### config.mk
export PLATFORM = asap7
export DESIGN_NAME = operand_fetch
export DESIGN_NICKNAME = d
export VERILOG_FILES = /design/src/rtl/operand_fetch.sv
export SDC_FILE = /design/constraint.sdc
export NUM_CORES = 1
export LEC_CHECK = 0
export ABC_AREA = 1
export BUFFER_PORTS_ARGS = -buffer_cell BUFx2_ASAP7_75t_R
export CORE_UTILIZATION = 30
export CORNER = TC
export CTS_CLUSTER_DIAMETER = 50
export DETAILED_ROUTE_END_ITERATION = 8
export GPL_TIMING_DRIVEN = 0
export SYNTH_ARGS = -nofsm -noshare
export SYNTH_HDL_FRONTEND = slang
export SYNTH_SLANG_ARGS = --single-unit
### constraint.sdc
# times in ps, capacitances in fF
create_clock -name clk -period 585 [get_ports clk]
set_clock_uncertainty 15 [all_clocks]
set_input_delay 87.75 -clock clk [delete_from_list [all_inputs] [get_ports clk]]
set_output_delay 87.75 -clock clk [all_outputs]
set_load 2 [all_outputs]
### src/rtl/operand_fetch.sv
// Operand fetch / issue stage.
// Takes a decoded instruction, reads its two source registers from a
// synchronous-read register file, and hands the operands to execute over a
// valid/ready handshake. The writeback bus is passed to the register-file
// write port. Writes that the one-cycle read would miss are bypassed, and
// operands held during a stall follow later writes to the same register.
module operand_fetch #(
    parameter int W     = 32,
    parameter int CTX_W = 32
) (
    input  logic             clk,
    input  logic             rst_n,
    input  logic             in_valid,
    output logic             in_ready,
    input  logic [4:0]       in_rs1,
    input  logic [4:0]       in_rs2,
    input  logic [4:0]       in_rd,
    input  logic [CTX_W-1:0] in_ctx,
    output logic             rf_ren,
    output logic [4:0]       rf_rs1,
    output logic [4:0]       rf_rs2,
    input  logic [W-1:0]     rf_rs1_val,
    input  logic [W-1:0]     rf_rs2_val,
    input  logic             wb_valid,
    input  logic [4:0]       wb_rd,
    input  logic [W-1:0]     wb_val,
    output logic             rf_wen,
    output logic [4:0]       rf_rd,
    output logic [W-1:0]     rf_rd_val,
    output logic             out_valid,
    input  logic             out_ready,
    output logic [W-1:0]     out_rs1_val,
    output logic [W-1:0]     out_rs2_val,
    output logic [4:0]       out_rd,
    output logic [CTX_W-1:0] out_ctx
);

    typedef enum logic [1:0] {
        IDLE = 2'd0,
        READ = 2'd1,
        OUT  = 2'd2
    } state_t;

    state_t           state_r;
    logic [4:0]       rs1_r;
    logic [4:0]       rs2_r;
    logic [4:0]       rd_r;
    logic [CTX_W-1:0] ctx_r;
    logic             byp1_r;
    logic             byp2_r;
    logic [W-1:0]     byp_val1_r;
    logic [W-1:0]     byp_val2_r;

    logic             accept_s;
    logic [W-1:0]     op1_s;
    logic [W-1:0]     op2_s;

    // Operand source selection: x0 reads as zero, then a write landing in
    // this cycle, then a write captured in the accept cycle (which the
    // register file returned as the old value), then the register file.
    function automatic logic [W-1:0] sel_operand(
        input logic [4:0]   idx,
        input logic         wen,
        input logic [4:0]   wrd,
        input logic [W-1:0] wval,
        input logic         byp,
        input logic [W-1:0] byp_val,
        input logic [W-1:0] rf_val
    );
        logic [W-1:0] res;
        if (idx == 5'd0) begin
            res = {W{1'b0}};
        end else if (wen && (wrd == idx)) begin
            res = wval;
        end else if (byp) begin
            res = byp_val;
        end else begin
            res = rf_val;
        end
        return res;
    endfunction

    // Handshake, register-file read/write ports (write to x0 is suppressed).
    always_comb begin
        in_ready  = (state_r == IDLE) || ((state_r == OUT) && out_ready);
        accept_s  = in_valid && in_ready;
        rf_ren    = accept_s;
        rf_rs1    = in_rs1;
        rf_rs2    = in_rs2;
        rf_wen    = wb_valid && (wb_rd != 5'd0);
        rf_rd     = wb_rd;
        rf_rd_val = wb_val;
    end

    // Operand values as they would be registered at the end of READ.
    always_comb begin
        op1_s = sel_operand(rs1_r, rf_wen, wb_rd, wb_val, byp1_r, byp_val1_r, rf_rs1_val);
        op2_s = sel_operand(rs2_r, rf_wen, wb_rd, wb_val, byp2_r, byp_val2_r, rf_rs2_val);
    end

    // Instruction latch and accept-cycle bypass capture.
    always_ff @(posedge clk or negedge rst_n) begin
        if (!rst_n) begin
            rs1_r      <= 5'd0;
            rs2_r      <= 5'd0;
            rd_r       <= 5'd0;
            ctx_r      <= {CTX_W{1'b0}};
            byp1_r     <= 1'b0;
            byp2_r     <= 1'b0;
            byp_val1_r <= {W{1'b0}};
            byp_val2_r <= {W{1'b0}};
        end else if (accept_s) begin
            rs1_r      <= in_rs1;
            rs2_r      <= in_rs2;
            rd_r       <= in_rd;
            ctx_r      <= in_ctx;
            byp1_r     <= rf_wen && (wb_rd == in_rs1);
            byp2_r     <= rf_wen && (wb_rd == in_rs2);
            byp_val1_r <= wb_val;
            byp_val2_r <= wb_val;
        end
    end

    // Stage FSM with registered outputs toward execute.
    always_ff @(posedge clk or negedge rst_n) begin
        if (!rst_n) begin
            state_r     <= IDLE;
            out_valid   <= 1'b0;
            out_rs1_val <= {W{1'b0}};
            out_rs2_val <= {W{1'b0}};
            out_rd      <= 5'd0;
            out_ctx     <= {CTX_W{1'b0}};
        end else begin
            case (state_r)
                IDLE: begin
                    out_valid <= 1'b0;
                    if (accept_s) begin
                        state_r <= READ;
                    end else begin
                        state_r <= IDLE;
                    end
                end
                READ: begin
                    out_rs1_val <= op1_s;
                    out_rs2_val <= op2_s;
                    out_rd      <= rd_r;
                    out_ctx     <= ctx_r;
                    out_valid   <= 1'b1;
                    state_r     <= OUT;
                end
                OUT: begin
                    // Held operands track writes to their source registers,
                    // including in the handshake cycle.
                    if (rf_wen && (wb_rd == rs1_r) && (rs1_r != 5'd0)) begin
                        out_rs1_val <= wb_val;
                    end
                    if (rf_wen && (wb_rd == rs2_r) && (rs2_r != 5'd0)) begin
                        out_rs2_val <= wb_val;
                    end
                    if (out_ready) begin
                        out_valid <= 1'b0;
                        if (in_valid) begin
                            state_r <= READ;
                        end else begin
                            state_r <= IDLE;
                        end
                    end
                end
                default: begin
                    state_r   <= IDLE;
                    out_valid <= 1'b0;
                end
            endcase
        end
    end

endmodule

=== Word level (Yosys, flattened, before mapping) ===
Index checks and enable logic that the tools add are counted.

* Register bits after elaboration: 185
* Input port bits: 153
* Logic and storage cells: 57
* Output and inout bits: 152

* Equal/unequal tests: 9
* Muxes and demuxes: 16
* Reductions and logical operators: 19

{| class="wikitable"
|+ Operator list
! cell !! number
|-
| $mux W32 || 8
|-
| $pmux W32 S2 || 2
|-
| $eq A5 B5 Y1 || 4
|-
| $reduce_bool A5 Y1 || 3
|-
| $logic_not A5 Y1 || 2
|-
| $logic_and A1 B1 Y1 || 9
|-
| $pmux W2 S3 || 1
|-
| $ne A2 B1 Y1 const B || 2
|-
| $reduce_and A2 Y1 || 2
|-
| $mux W1 || 3
|-
| $eq A2 B1 Y1 const B || 1
|-
| $eq A2 B2 Y1 const B || 1
|-
| $logic_not A2 Y1 || 1
|-
| $mux W2 || 1
|-
| $ne A2 B2 Y1 const B || 1
|-
| $pmux W1 S2 || 1
|-
| $reduce_bool A2 Y1 || 1
|-
| $logic_or A1 B1 Y1 || 1
|}

=== Logic depth before layout (Yosys ltp) ===
Gate-level depths: netlist (run 1).

* Depth after elaboration: 6
* Depth in mapped cells: 9
* Mapped depth without buffers: 7

=== Worst setup path before layout (run 1) ===
Ideal clock, no wire load.

* Path kind: input-to-reg
* From: input port wb_rd[1]
* To: register out_rs2_val[10]
* Library setup time: 23.1 ps
* Data required time: 546.9 ps
* Path slack: 243.9 ps
* Data arrival time: 302.9 ps
* Path buffers: 2
* Stages: 9
* Cells stage by stage: BUFx4f > XNOR2x1 > NOR2x1 > INVx1 > NOR3x1 > AOI21x1 > BUFx2 > NOR2x1 > AOI21x1

* Longest elaborated chain between the ends: 6
* Elaborated cells on any way between the ends: 10
* Classes of those cells: eq/ne: 2; mux: 3; reduce/logical: 5

{| class="wikitable"
|+ Ends and longest elaborated chain
! element !! line !! text
|-
| start: declaration || 25 || <nowiki>input logic [4:0] wb_rd,</nowiki>
|-
| $reduce_bool A5 Y1 || 90 || <nowiki>rf_wen = wb_valid && (wb_rd != 5'd0);</nowiki>
|-
| $logic_and A1 B1 Y1 || 90 ||
|-
| $logic_and A1 B1 Y1 * || 73, 157 ||
|-
| $mux W32 or $logic_and A1 B1 Y1 (tied branches) || 73, 157 ||
|-
| $mux W32 or $ne A2 B1 Y1 (tied branches) || n/a ||
|-
| $pmux W32 S2 or $reduce_and A2 Y1 (tied branches) || n/a ||
|-
| end signal: assignment || 130 || <nowiki>out_rs2_val <= {W{1'b0}};</nowiki>
|-
| end signal: assignment || 145 || <nowiki>out_rs2_val <= op2_s;</nowiki>
|-
| end signal: assignment || 158 || <nowiki>out_rs2_val <= wb_val;</nowiki>
|-
| end: declaration || 33 || <nowiki>output logic [W-1:0] out_rs2_val,</nowiki>
|}

Mark *: on every way between the ends. The rest lies on a longest branch, timed or not.
A chain may end at the register's enable or synchronous reset.

=== Final worst setup path (run 1) ===
* From: register state_r[0]
* To: output port rf_ren

* Longest elaborated chain between the ends: 4
* Elaborated cells on any way between the ends: 5
* Classes of those cells: eq/ne: 1; reduce/logical: 4

{| class="wikitable"
|+ Ends and longest elaborated chain
! element !! line !! text
|-
| start: declaration || 44 || <nowiki>state_t state_r;</nowiki>
|-
| start signal: assignment || 127 || <nowiki>state_r <= IDLE;</nowiki>
|-
| start signal: assignment || 138 || <nowiki>state_r <= READ;</nowiki>
|-
| start signal: assignment || 140 || <nowiki>state_r <= IDLE;</nowiki>
|-
| $eq A2 B2 Y1 || 85 || <nowiki>in_ready = (state_r == IDLE) || ((state_r == OUT) && out_ready);</nowiki>
|-
| $logic_and A1 B1 Y1 || 85 ||
|-
| $logic_or A1 B1 Y1 * || 85 ||
|-
| $logic_and A1 B1 Y1 * || 86 || <nowiki>accept_s = in_valid && in_ready;</nowiki>
|-
| end: declaration || 19 || <nowiki>output logic rf_ren,</nowiki>
|}

Marked as above.

==> metrics.txt, run 1 <==
# TYPE chip_impl_metric gauge
chip_impl_info{name="outcome",value="finished, final reports clean"} 1
chip_impl_metric{name="initial_utilization",unit="%"} 30.2
chip_impl_metric{name="cts_sinks",unit=""} 184
chip_impl_metric{name="final_max_slew_viol_count",unit=""} 0
chip_impl_info{name="final_common_cell",value="BUFx2_ASAP7_75t_R"} 1
chip_impl_metric{name="timing.setup.tns",unit="ps"} 0
chip_impl_metric{name="p_leak",unit="uW"} 0.141
chip_impl_metric{name="synth-warning-count",unit=""} 1
chip_impl_metric{name="overflow",unit=""} 0
chip_impl_info{name="layout.cells.most_common_list",value="BUFx2_ASAP7_75t_R (438), NAND2x1_ASAP7_75t_R (235), NOR2x1_ASAP7_75t_R (203)"} 1
chip_impl_metric{name="grt_first_pass_wirelength",unit="mm"} 7.40
chip_impl_info{name="critical_path.startpoint_type",value="flop"} 1
chip_impl_metric{name="power.share.combinational",unit="%"} 43.7
chip_impl_metric{name="max_cap_viol_count",unit=""} 0
chip_impl_metric{name="final_critical_path_required_period",unit="ps"} 489
chip_impl_metric{name="power.net_switching",unit="uW"} 705
chip_impl_metric{name="flop_pwr_share",unit="%"} 33.8
chip_impl_metric{name="clock_path_buffers",unit=""} 2
chip_impl_metric{name="gp_routability_congestion",unit=""} 0.571
chip_impl_metric{name="grt_pass1_vias",unit=""} 12300
chip_impl_metric{name="grt_max_degree",unit=""} 77
chip_impl_metric{name="cts_post_setup_buffers_inserted",unit=""} 0
chip_impl_metric{name="timing.critical_path.arrival",unit="ps"} 386
chip_impl_metric{name="power.internal",unit="uW"} 1090
chip_impl_metric{name="preCtsSetupSlack",unit="ps"} 161
chip_impl_metric{name="tightestPinTransition",unit="ps"} 153
chip_impl_metric{name="final_area",unit="um2"} 213
chip_impl_metric{name="pre_antenna_drt_iters",unit=""} 4
chip_impl_metric{name="fin_worst_hold_slack",unit="ps"} 5.26
chip_impl_metric{name="insertion_delay",unit="ps"} 83
chip_impl_metric{name="power.density",unit="nW/um2"} 8450
chip_impl_info{name="hold_class",value="in -> async"} 1
chip_impl_metric{name="power.switching_fraction",unit="%"} 39.3
chip_impl_metric{name="chipHeight",unit="um"} 25.6
chip_impl_metric{name="final_layout_size_suffix_gt1_share",unit="%"} 29.7
chip_impl_metric{name="cell_area_after_synthesis",unit="um2"} 167
chip_impl_metric{name="dr.first_iter.drc_count",unit=""} 197
chip_impl_info{name="grt_setup_unrepaired",value="no"} 1
chip_impl_metric{name="worstRegToRegCells",unit=""} 7
chip_impl_info{name="tritoncts",value="done"} 1
chip_impl_metric{name="drcViolationCount",unit=""} 0
chip_impl_metric{name="clock_pin_slew_reported_for_the_worst_setup_and_hold_paths_after_clock_tree_synthesis",unit="ps"} 14
chip_impl_metric{name="synth-seq-cells",unit=""} 184
chip_impl_metric{name="timing.final.hold_violations",unit=""} 0
chip_impl_metric{name="dieArea",unit="um2"} 657
chip_impl_metric{name="finalCritPeriodShare",unit="%"} 83.6
chip_impl_metric{name="grt_use_total",unit="%"} 9.59
chip_impl_metric{name="rrSetupSlack",unit="ps"} 206
chip_impl_metric{name="cts_htree_levels",unit=""} 4
chip_impl_metric{name="antenna_cells_inserted",unit=""} 0
chip_impl_metric{name="finalNonFillerCells",unit=""} 2016
chip_impl_metric{name="avgSynthCellArea",unit="um2"} 0.129
chip_impl_metric{name="synthDistinctLibCells",unit=""} 24
chip_impl_metric{name="postRouteWirelength",unit="mm"} 5.15
chip_impl_metric{name="io_pins",unit=""} 305
chip_impl_metric{name="core.rowCount",unit=""} 87
chip_impl_metric{name="buffer_ports.inserted",unit=""} 300
chip_impl_metric{name="max_clock_freq",unit="MHz"} 2050
chip_impl_metric{name="routedWlPerCell",unit="um"} 2.56
chip_impl_metric{name="fin_nets",unit=""} 1982
chip_impl_metric{name="layout_setup_ws",unit="ps"} 96.1
chip_impl_metric{name="dpl.cell_count",unit=""} 1961
chip_impl_info{name="end_kind",value="primary output"} 1
chip_impl_metric{name="post_cts_resize_count",unit=""} 0
chip_impl_metric{name="slew-limit-headroom",unit="%"} 52.2
chip_impl_metric{name="syn2layout_area_growth",unit="%"} 26.9
chip_impl_metric{name="post_dp_cell_area",unit="um2"} 203
chip_impl_info{name="critPathKind",value="reg -> out"} 1
chip_impl_metric{name="via_per_inst",unit=""} 6.52
chip_impl_metric{name="worst_vdd_drop",unit="mV"} 2.43
chip_impl_metric{name="worst_ep_required_time",unit="ps"} 482
chip_impl_info{name="root_buffer",value="BUFx8_ASAP7_75t_R"} 1
chip_impl_metric{name="finalSetupViolCount",unit=""} 0
chip_impl_metric{name="detail-route-antenna-nets",unit=""} 0
chip_impl_metric{name="synthesis.instances",unit=""} 1302
chip_impl_metric{name="core",unit="um2"} 554
chip_impl_metric{name="tritoncts.num_buffers",unit=""} 17
chip_impl_metric{name="post-dp-hpwl",unit="mm"} 3.87
chip_impl_metric{name="dr_total_vias",unit=""} 13100
chip_impl_metric{name="fp.dieW",unit="um"} 25.6
chip_impl_metric{name="timing.critical_path.fanout_max",unit=""} 10
chip_impl_metric{name="yosysSeqAreaShare",unit="%"} 41.6
chip_impl_metric{name="clock_share_of_power",unit="%"} 22.5
==> power by group through the flow <==
stage	Sequential (uW)	Clock (uW)	Combinational, uW
after global placement	616	0	782
after floorplan	606	0	558
after CTS	608	409	794
after detailed placement	615	0	788
final	607	404	785
after global routing	615	422	830
==> synth_stat cells <==
library cell / instances / area (um2)
NAND2x1_ASAP7_75t_R: 235 / 20.6
OAI21x1_ASAP7_75t_R: 44 / 5.13
BUFx4f_ASAP7_75t_R: 3 / 0.350
INVx1_ASAP7_75t_R: 147 / 6.43
AO21x1_ASAP7_75t_R: 160 / 14.0
AO32x1_ASAP7_75t_R: 2 / 0.233
TIEHIx1_ASAP7_75t_R: 1 / 0.0437
NAND3x2_ASAP7_75t_R: 2 / 0.583
DFFASRHQNx1_ASAP7_75t_R: 184 / 69.8
BUFx6f_ASAP7_75t_R: 2 / 0.292
AND3x1_ASAP7_75t_R: 38 / 3.32
NOR2x1_ASAP7_75t_R: 203 / 17.8
NOR3x1_ASAP7_75t_R: 5 / 0.802
XNOR2x2_ASAP7_75t_R: 19 / 3.05
AND2x2_ASAP7_75t_R: 2 / 0.175
BUFx3_ASAP7_75t_R: 7 / 0.612
AOI21x1_ASAP7_75t_R: 90 / 10.5
OA21x2_ASAP7_75t_R: 23 / 2.35
XNOR2x1_ASAP7_75t_R: 1 / 0.175
BUFx12f_ASAP7_75t_R: 1 / 0.262
NAND3x1_ASAP7_75t_R: 2 / 0.321
BUFx2_ASAP7_75t_R: 115 / 8.38
XOR2x2_ASAP7_75t_R: 6 / 0.962
NOR2x2_ASAP7_75t_R: 10 / 1.46
==> state kept, by name, summed over array words and instances, names as in the netlist <==
name,flops
state_r,1
out_rd,5
out_valid,1
out_ctx,32
ctx_r,32
out_rs1_val,32
out_rs2_val,32
rs1_r,5
byp2_r,1
rs2_r,5
byp1_r,1
rd_r,5
byp_val2_r,32
==> critical path, stage by stage (launching register included) <==
cell	delay [ps]
DFFASRHQNx1_ASAP7_75t_R	54
BUFx2_ASAP7_75t_R	39
NAND2x1_ASAP7_75t_R	29
NOR2x1_ASAP7_75t_R	45
BUFx2_ASAP7_75t_R	55
BUFx2_ASAP7_75t_R	46
BUFx2_ASAP7_75t_R	32
==> final timing paths <==
| path | start | endpoint |
|---|---|---|
| hold / removal | rst_n | out_rs2_val[17]$_DFFE_PN0P_ |
| hold reg to reg | out_ctx[25]$_DFFE_PN0P_ | out_ctx[25]$_DFFE_PN0P_ |
| max in group asynchronous | rst_n | out_ctx[18]$_DFFE_PN0P_ |
| setup / recovery | state_r[0]$_DFFE_PN0P_ | rf_ren |
| setup reg to reg | out_valid$_DFFE_PN0P_ | out_ctx[26]$_DFFE_PN0P_ |
| min in group clk | in_ctx[31] | ctx_r[31]$_DFFE_PN0P_ |
==> repair_timing <==
item	4_1_cts	5_1_grt
endpoints found under the hold margin	60	0
setup endpoints to repair	0	0
hold buffers	23	0
==> routing by layer <==
layer,wire length (um),vias up,global-route usage (%)
M1,-,4877,-
M2,1930,7190,21.4
M3,2420,907,18.8
M4,602,162,4.18
M5,194,2,2.72
M6,1,0,0
M7,0,-,0
==> logic make-up after synthesis <==
group           synth area share, %
compound gates                 19.2
flops                          41.6
simple gates                   26.9
xor+xnor                       2.50
buf+inv                        9.75
other cells                  0.0261
==> metrics by stage <==
step	utilization (%)	power, uW
after floorplan	-	1160
after global placement	36.5	1400
after detailed placement	36.7	1400
after CTS	38.4	1810
after global routing	38.4	1870
final	38.4	1800
==> final cells by class <==
| class | instances | area [um2] |
|---|---|---|
| plain buffers | 128 | 9.90 |
| clock buffers | 22 | 6.14 |
| clock inverters | 10 | 1.41 |
| fillers | 2832 | 342 |
| inverters | 147 | 6.43 |
| multi-input cells | 842 | 81.4 |
| flip-flops and latches | 184 | 69.8 |
| well taps | 174 | 5.07 |
| tie cells | 184 | 8.05 |
| repair buffers | 325 | 24.5 |
Note: power is estimated with default switching activity, not from simulation.
==> run 2: changes to the inputs <==
clock period = 415 ps   (was 585 ps; I/O delays follow)
==> run 2 against run 1 <==
  * Clock power rose by 41%
  * First-iteration DRC count shrank 21%
  * Largest power group unchanged
  * Sequential power up 41%
  * Final cell count is 4.9% higher
  * Wire length grew 1.3%
  * Utilization rose by 1.3 points
  * Non-clock buffer count up 99
  * Die area is the same
  * Global-route usage is 0.13 points higher
  * Critical path depth down 1
  * Hold slack gained 2.7 ps
==> metrics.txt, run 2 (synthesis results as in run 1) <==
# TYPE chip_impl_metric gauge
chip_impl_metric{name="clock_share_of_power",unit="%"} 22.4
chip_impl_metric{name="io_pins",unit=""} 305
chip_impl_metric{name="dr.first_iter.drc_count",unit=""} 155
chip_impl_metric{name="worst_ep_required_time",unit="ps"} 338
chip_impl_metric{name="syn2layout_area_growth",unit="%"} 31.3
chip_impl_info{name="critical_path.startpoint_type",value="flop"} 1
chip_impl_metric{name="antenna_cells_inserted",unit=""} 0
chip_impl_metric{name="worst_vdd_drop",unit="mV"} 3.30
chip_impl_metric{name="fp.dieW",unit="um"} 25.6
chip_impl_metric{name="grt_max_degree",unit=""} 77
chip_impl_metric{name="finalSetupViolCount",unit=""} 0
chip_impl_metric{name="overflow",unit=""} 0
chip_impl_info{name="grt_setup_unrepaired",value="no"} 1
chip_impl_info{name="outcome",value="finished, final reports clean"} 1
chip_impl_metric{name="initial_utilization",unit="%"} 30.2
chip_impl_info{name="tritoncts",value="done"} 1
chip_impl_metric{name="cts_sinks",unit=""} 184
chip_impl_metric{name="via_per_inst",unit=""} 6.40
chip_impl_metric{name="routedWlPerCell",unit="um"} 2.47
chip_impl_metric{name="flop_pwr_share",unit="%"} 33.5
chip_impl_info{name="end_kind",value="primary output"} 1
chip_impl_metric{name="dr_total_vias",unit=""} 13500
chip_impl_metric{name="cts_htree_levels",unit=""} 4
chip_impl_metric{name="final_max_slew_viol_count",unit=""} 0
chip_impl_metric{name="grt_use_total",unit="%"} 9.72
chip_impl_info{name="final_common_cell",value="BUFx2_ASAP7_75t_R"} 1
chip_impl_metric{name="timing.final.hold_violations",unit=""} 0
chip_impl_info{name="path_delay_family",value="buffers and inverters"} 1
chip_impl_metric{name="total_power_consumption_of_the_routed_design",unit="uW"} 2550
chip_impl_metric{name="core",unit="um2"} 554
chip_impl_info{name="root_buffer",value="BUFx8_ASAP7_75t_R"} 1
chip_impl_metric{name="dpl.cell_count",unit=""} 1961
chip_impl_info{name="critPathKind",value="reg -> out"} 1
chip_impl_metric{name="fin_nets",unit=""} 2081
chip_impl_metric{name="timing.critical_path.fanout_max",unit=""} 19
chip_impl_metric{name="pre_antenna_drt_iters",unit=""} 4
chip_impl_metric{name="power.switching_fraction",unit="%"} 39.3
chip_impl_metric{name="dieArea",unit="um2"} 657
chip_impl_metric{name="power.share.combinational",unit="%"} 44.1
chip_impl_metric{name="timing.setup.tns",unit="ps"} 0
chip_impl_info{name="hold_class",value="in -> reg"} 1
chip_impl_metric{name="cts_post_setup_buffers_inserted",unit=""} 0
chip_impl_metric{name="finalCritPeriodShare",unit="%"} 94.3
chip_impl_info{name="critical_path_cell_list",value="BUFx2 > NAND2x1 > NOR2x2 > BUFx6f > BUFx2"} 1
chip_impl_metric{name="core.rowCount",unit=""} 87
chip_impl_metric{name="power.net_switching",unit="uW"} 1000
chip_impl_metric{name="p_leak",unit="uW"} 0.148
chip_impl_metric{name="detail-route-antenna-nets",unit=""} 0
chip_impl_metric{name="power.density",unit="nW/um2"} 11600
chip_impl_metric{name="timing.critical_path.arrival",unit="ps"} 314
chip_impl_metric{name="drcViolationCount",unit=""} 0
chip_impl_metric{name="clock_pin_slew_reported_for_the_worst_setup_and_hold_paths_after_clock_tree_synthesis",unit="ps"} 15
chip_impl_metric{name="path_depth",unit=""} 5
chip_impl_metric{name="worstRegToRegCells",unit=""} 7
chip_impl_metric{name="power.internal",unit="uW"} 1550
chip_impl_metric{name="slew-limit-headroom",unit="%"} 37.0
chip_impl_metric{name="whs_path_depth",unit=""} 3
chip_impl_info{name="crit_path_frequent_cell",value="BUFx2_ASAP7_75t_R"} 1
chip_impl_metric{name="insertion_delay",unit="ps"} 82
chip_impl_metric{name="grt_pass1_vias",unit=""} 12700
chip_impl_info{name="layout.cells.most_common_list",value="BUFx2_ASAP7_75t_R (536), NAND2x1_ASAP7_75t_R (235), NOR2x1_ASAP7_75t_R (202)"} 1
chip_impl_info{name="critical-path-slowest-cell",value="DFFASRHQNx1_ASAP7_75t_R"} 1
chip_impl_metric{name="max_clock_freq",unit="MHz"} 2550
chip_impl_metric{name="postRouteWirelength",unit="mm"} 5.22
chip_impl_metric{name="max_cap_viol_count",unit=""} 0
chip_impl_metric{name="post-dp-hpwl",unit="mm"} 3.87
chip_impl_metric{name="gp_routability_congestion",unit=""} 0.571
chip_impl_metric{name="final_layout_size_suffix_gt1_share",unit="%"} 33.3
chip_impl_metric{name="chipHeight",unit="um"} 25.6
chip_impl_metric{name="finalNonFillerCells",unit=""} 2115
chip_impl_metric{name="tightestPinTransition",unit="ps"} 202
chip_impl_metric{name="buffer_ports.inserted",unit=""} 300
chip_impl_metric{name="grt_first_pass_wirelength",unit="mm"} 7.54
chip_impl_metric{name="worst-path-buf-inv",unit=""} 3
chip_impl_metric{name="clock_path_buffers",unit=""} 2
chip_impl_metric{name="final_critical_path_required_period",unit="ps"} 391
chip_impl_metric{name="max_stage_delay",unit="ps"} 54
chip_impl_metric{name="tritoncts.num_buffers",unit=""} 17
-- run 2: timing repair --
action,CTS,global route
hold buffers,123,0
gates resized for setup,2,3
setup endpoints to repair,1,1
endpoints found under the hold margin,118,0
-- run 2: path summary, 6_finish.rpt --
path / slack [ps] / start / to
min: 8 / out_ready / out_valid$_DFFE_PN0P_
max reg2reg: 34 / out_valid$_DFFE_PN0P_ / out_ctx[26]$_DFFE_PN0P_
min reg2reg: 54 / out_ctx[25]$_DFFE_PN0P_ / out_ctx[25]$_DFFE_PN0P_
max in group asynchronous: 280 / rst_n / out_rd[3]$_DFFE_PN0P_
max: 24 / state_r[0]$_DFFE_PN0P_ / rf_ren
min in group asynchronous: 18 / rst_n / out_rs2_val[28]$_DFFE_PN0P_
-- run 2: worst reg2reg max path: stages (launching register included) --
cell and delay (ps):
DFFASRHQNx1_ASAP7_75t_R 74, INVx1_ASAP7_75t_R 47, NOR2x1_ASAP7_75t_R 44, INVx1_ASAP7_75t_R 45, BUFx2_ASAP7_75t_R 50, BUFx2_ASAP7_75t_R 52
NOR2x1_ASAP7_75t_R 22, AO21x1_ASAP7_75t_R 25
-- run 2: power groups by stage --
stage	clock network, uW	registers (uW)	logic [uW]
floorplan	0	855	786
global placement	0	868	1100
detailed placement	0	867	1110
CTS	576	857	1140
global route	595	866	1190
finish	570	856	1130
-- run 2: stage by stage --
stage	instance area, um2	utilization [%]	setup WS [ps]	hold WS, ps
floorplan	175	-	99.4	26.1
global placement	202	36.5	-41.8	55.1
detailed placement	203	36.7	34.3	52.1
CTS	220	39.7	3.84	2.52
global route	220	39.7	6.69	2.60
finish	220	39.7	23.6	7.93
-- run 2: per-layer routing --
layer  global-route usage [%]  up-vias  wire [um]
M5                       2.70        4        191
M3                       19.2      861       2480
M1                          -     5075          -
M2                       21.6     7444       1970
M6                          0        0         13
M4                       4.02      159        565
M7                          0        -          0
-- run 2: area by class of cell --
type,instances,area [um2]
fill,2811,334
multi-input combinational,842,81.4
sequential,184,69.8
timing repair buffer,425,31.8
buffer,127,9.90
tie,184,8.05
inverter,147,6.43
clock buffer,22,6.14
tap,174,5.07
clock inverter,10,1.41
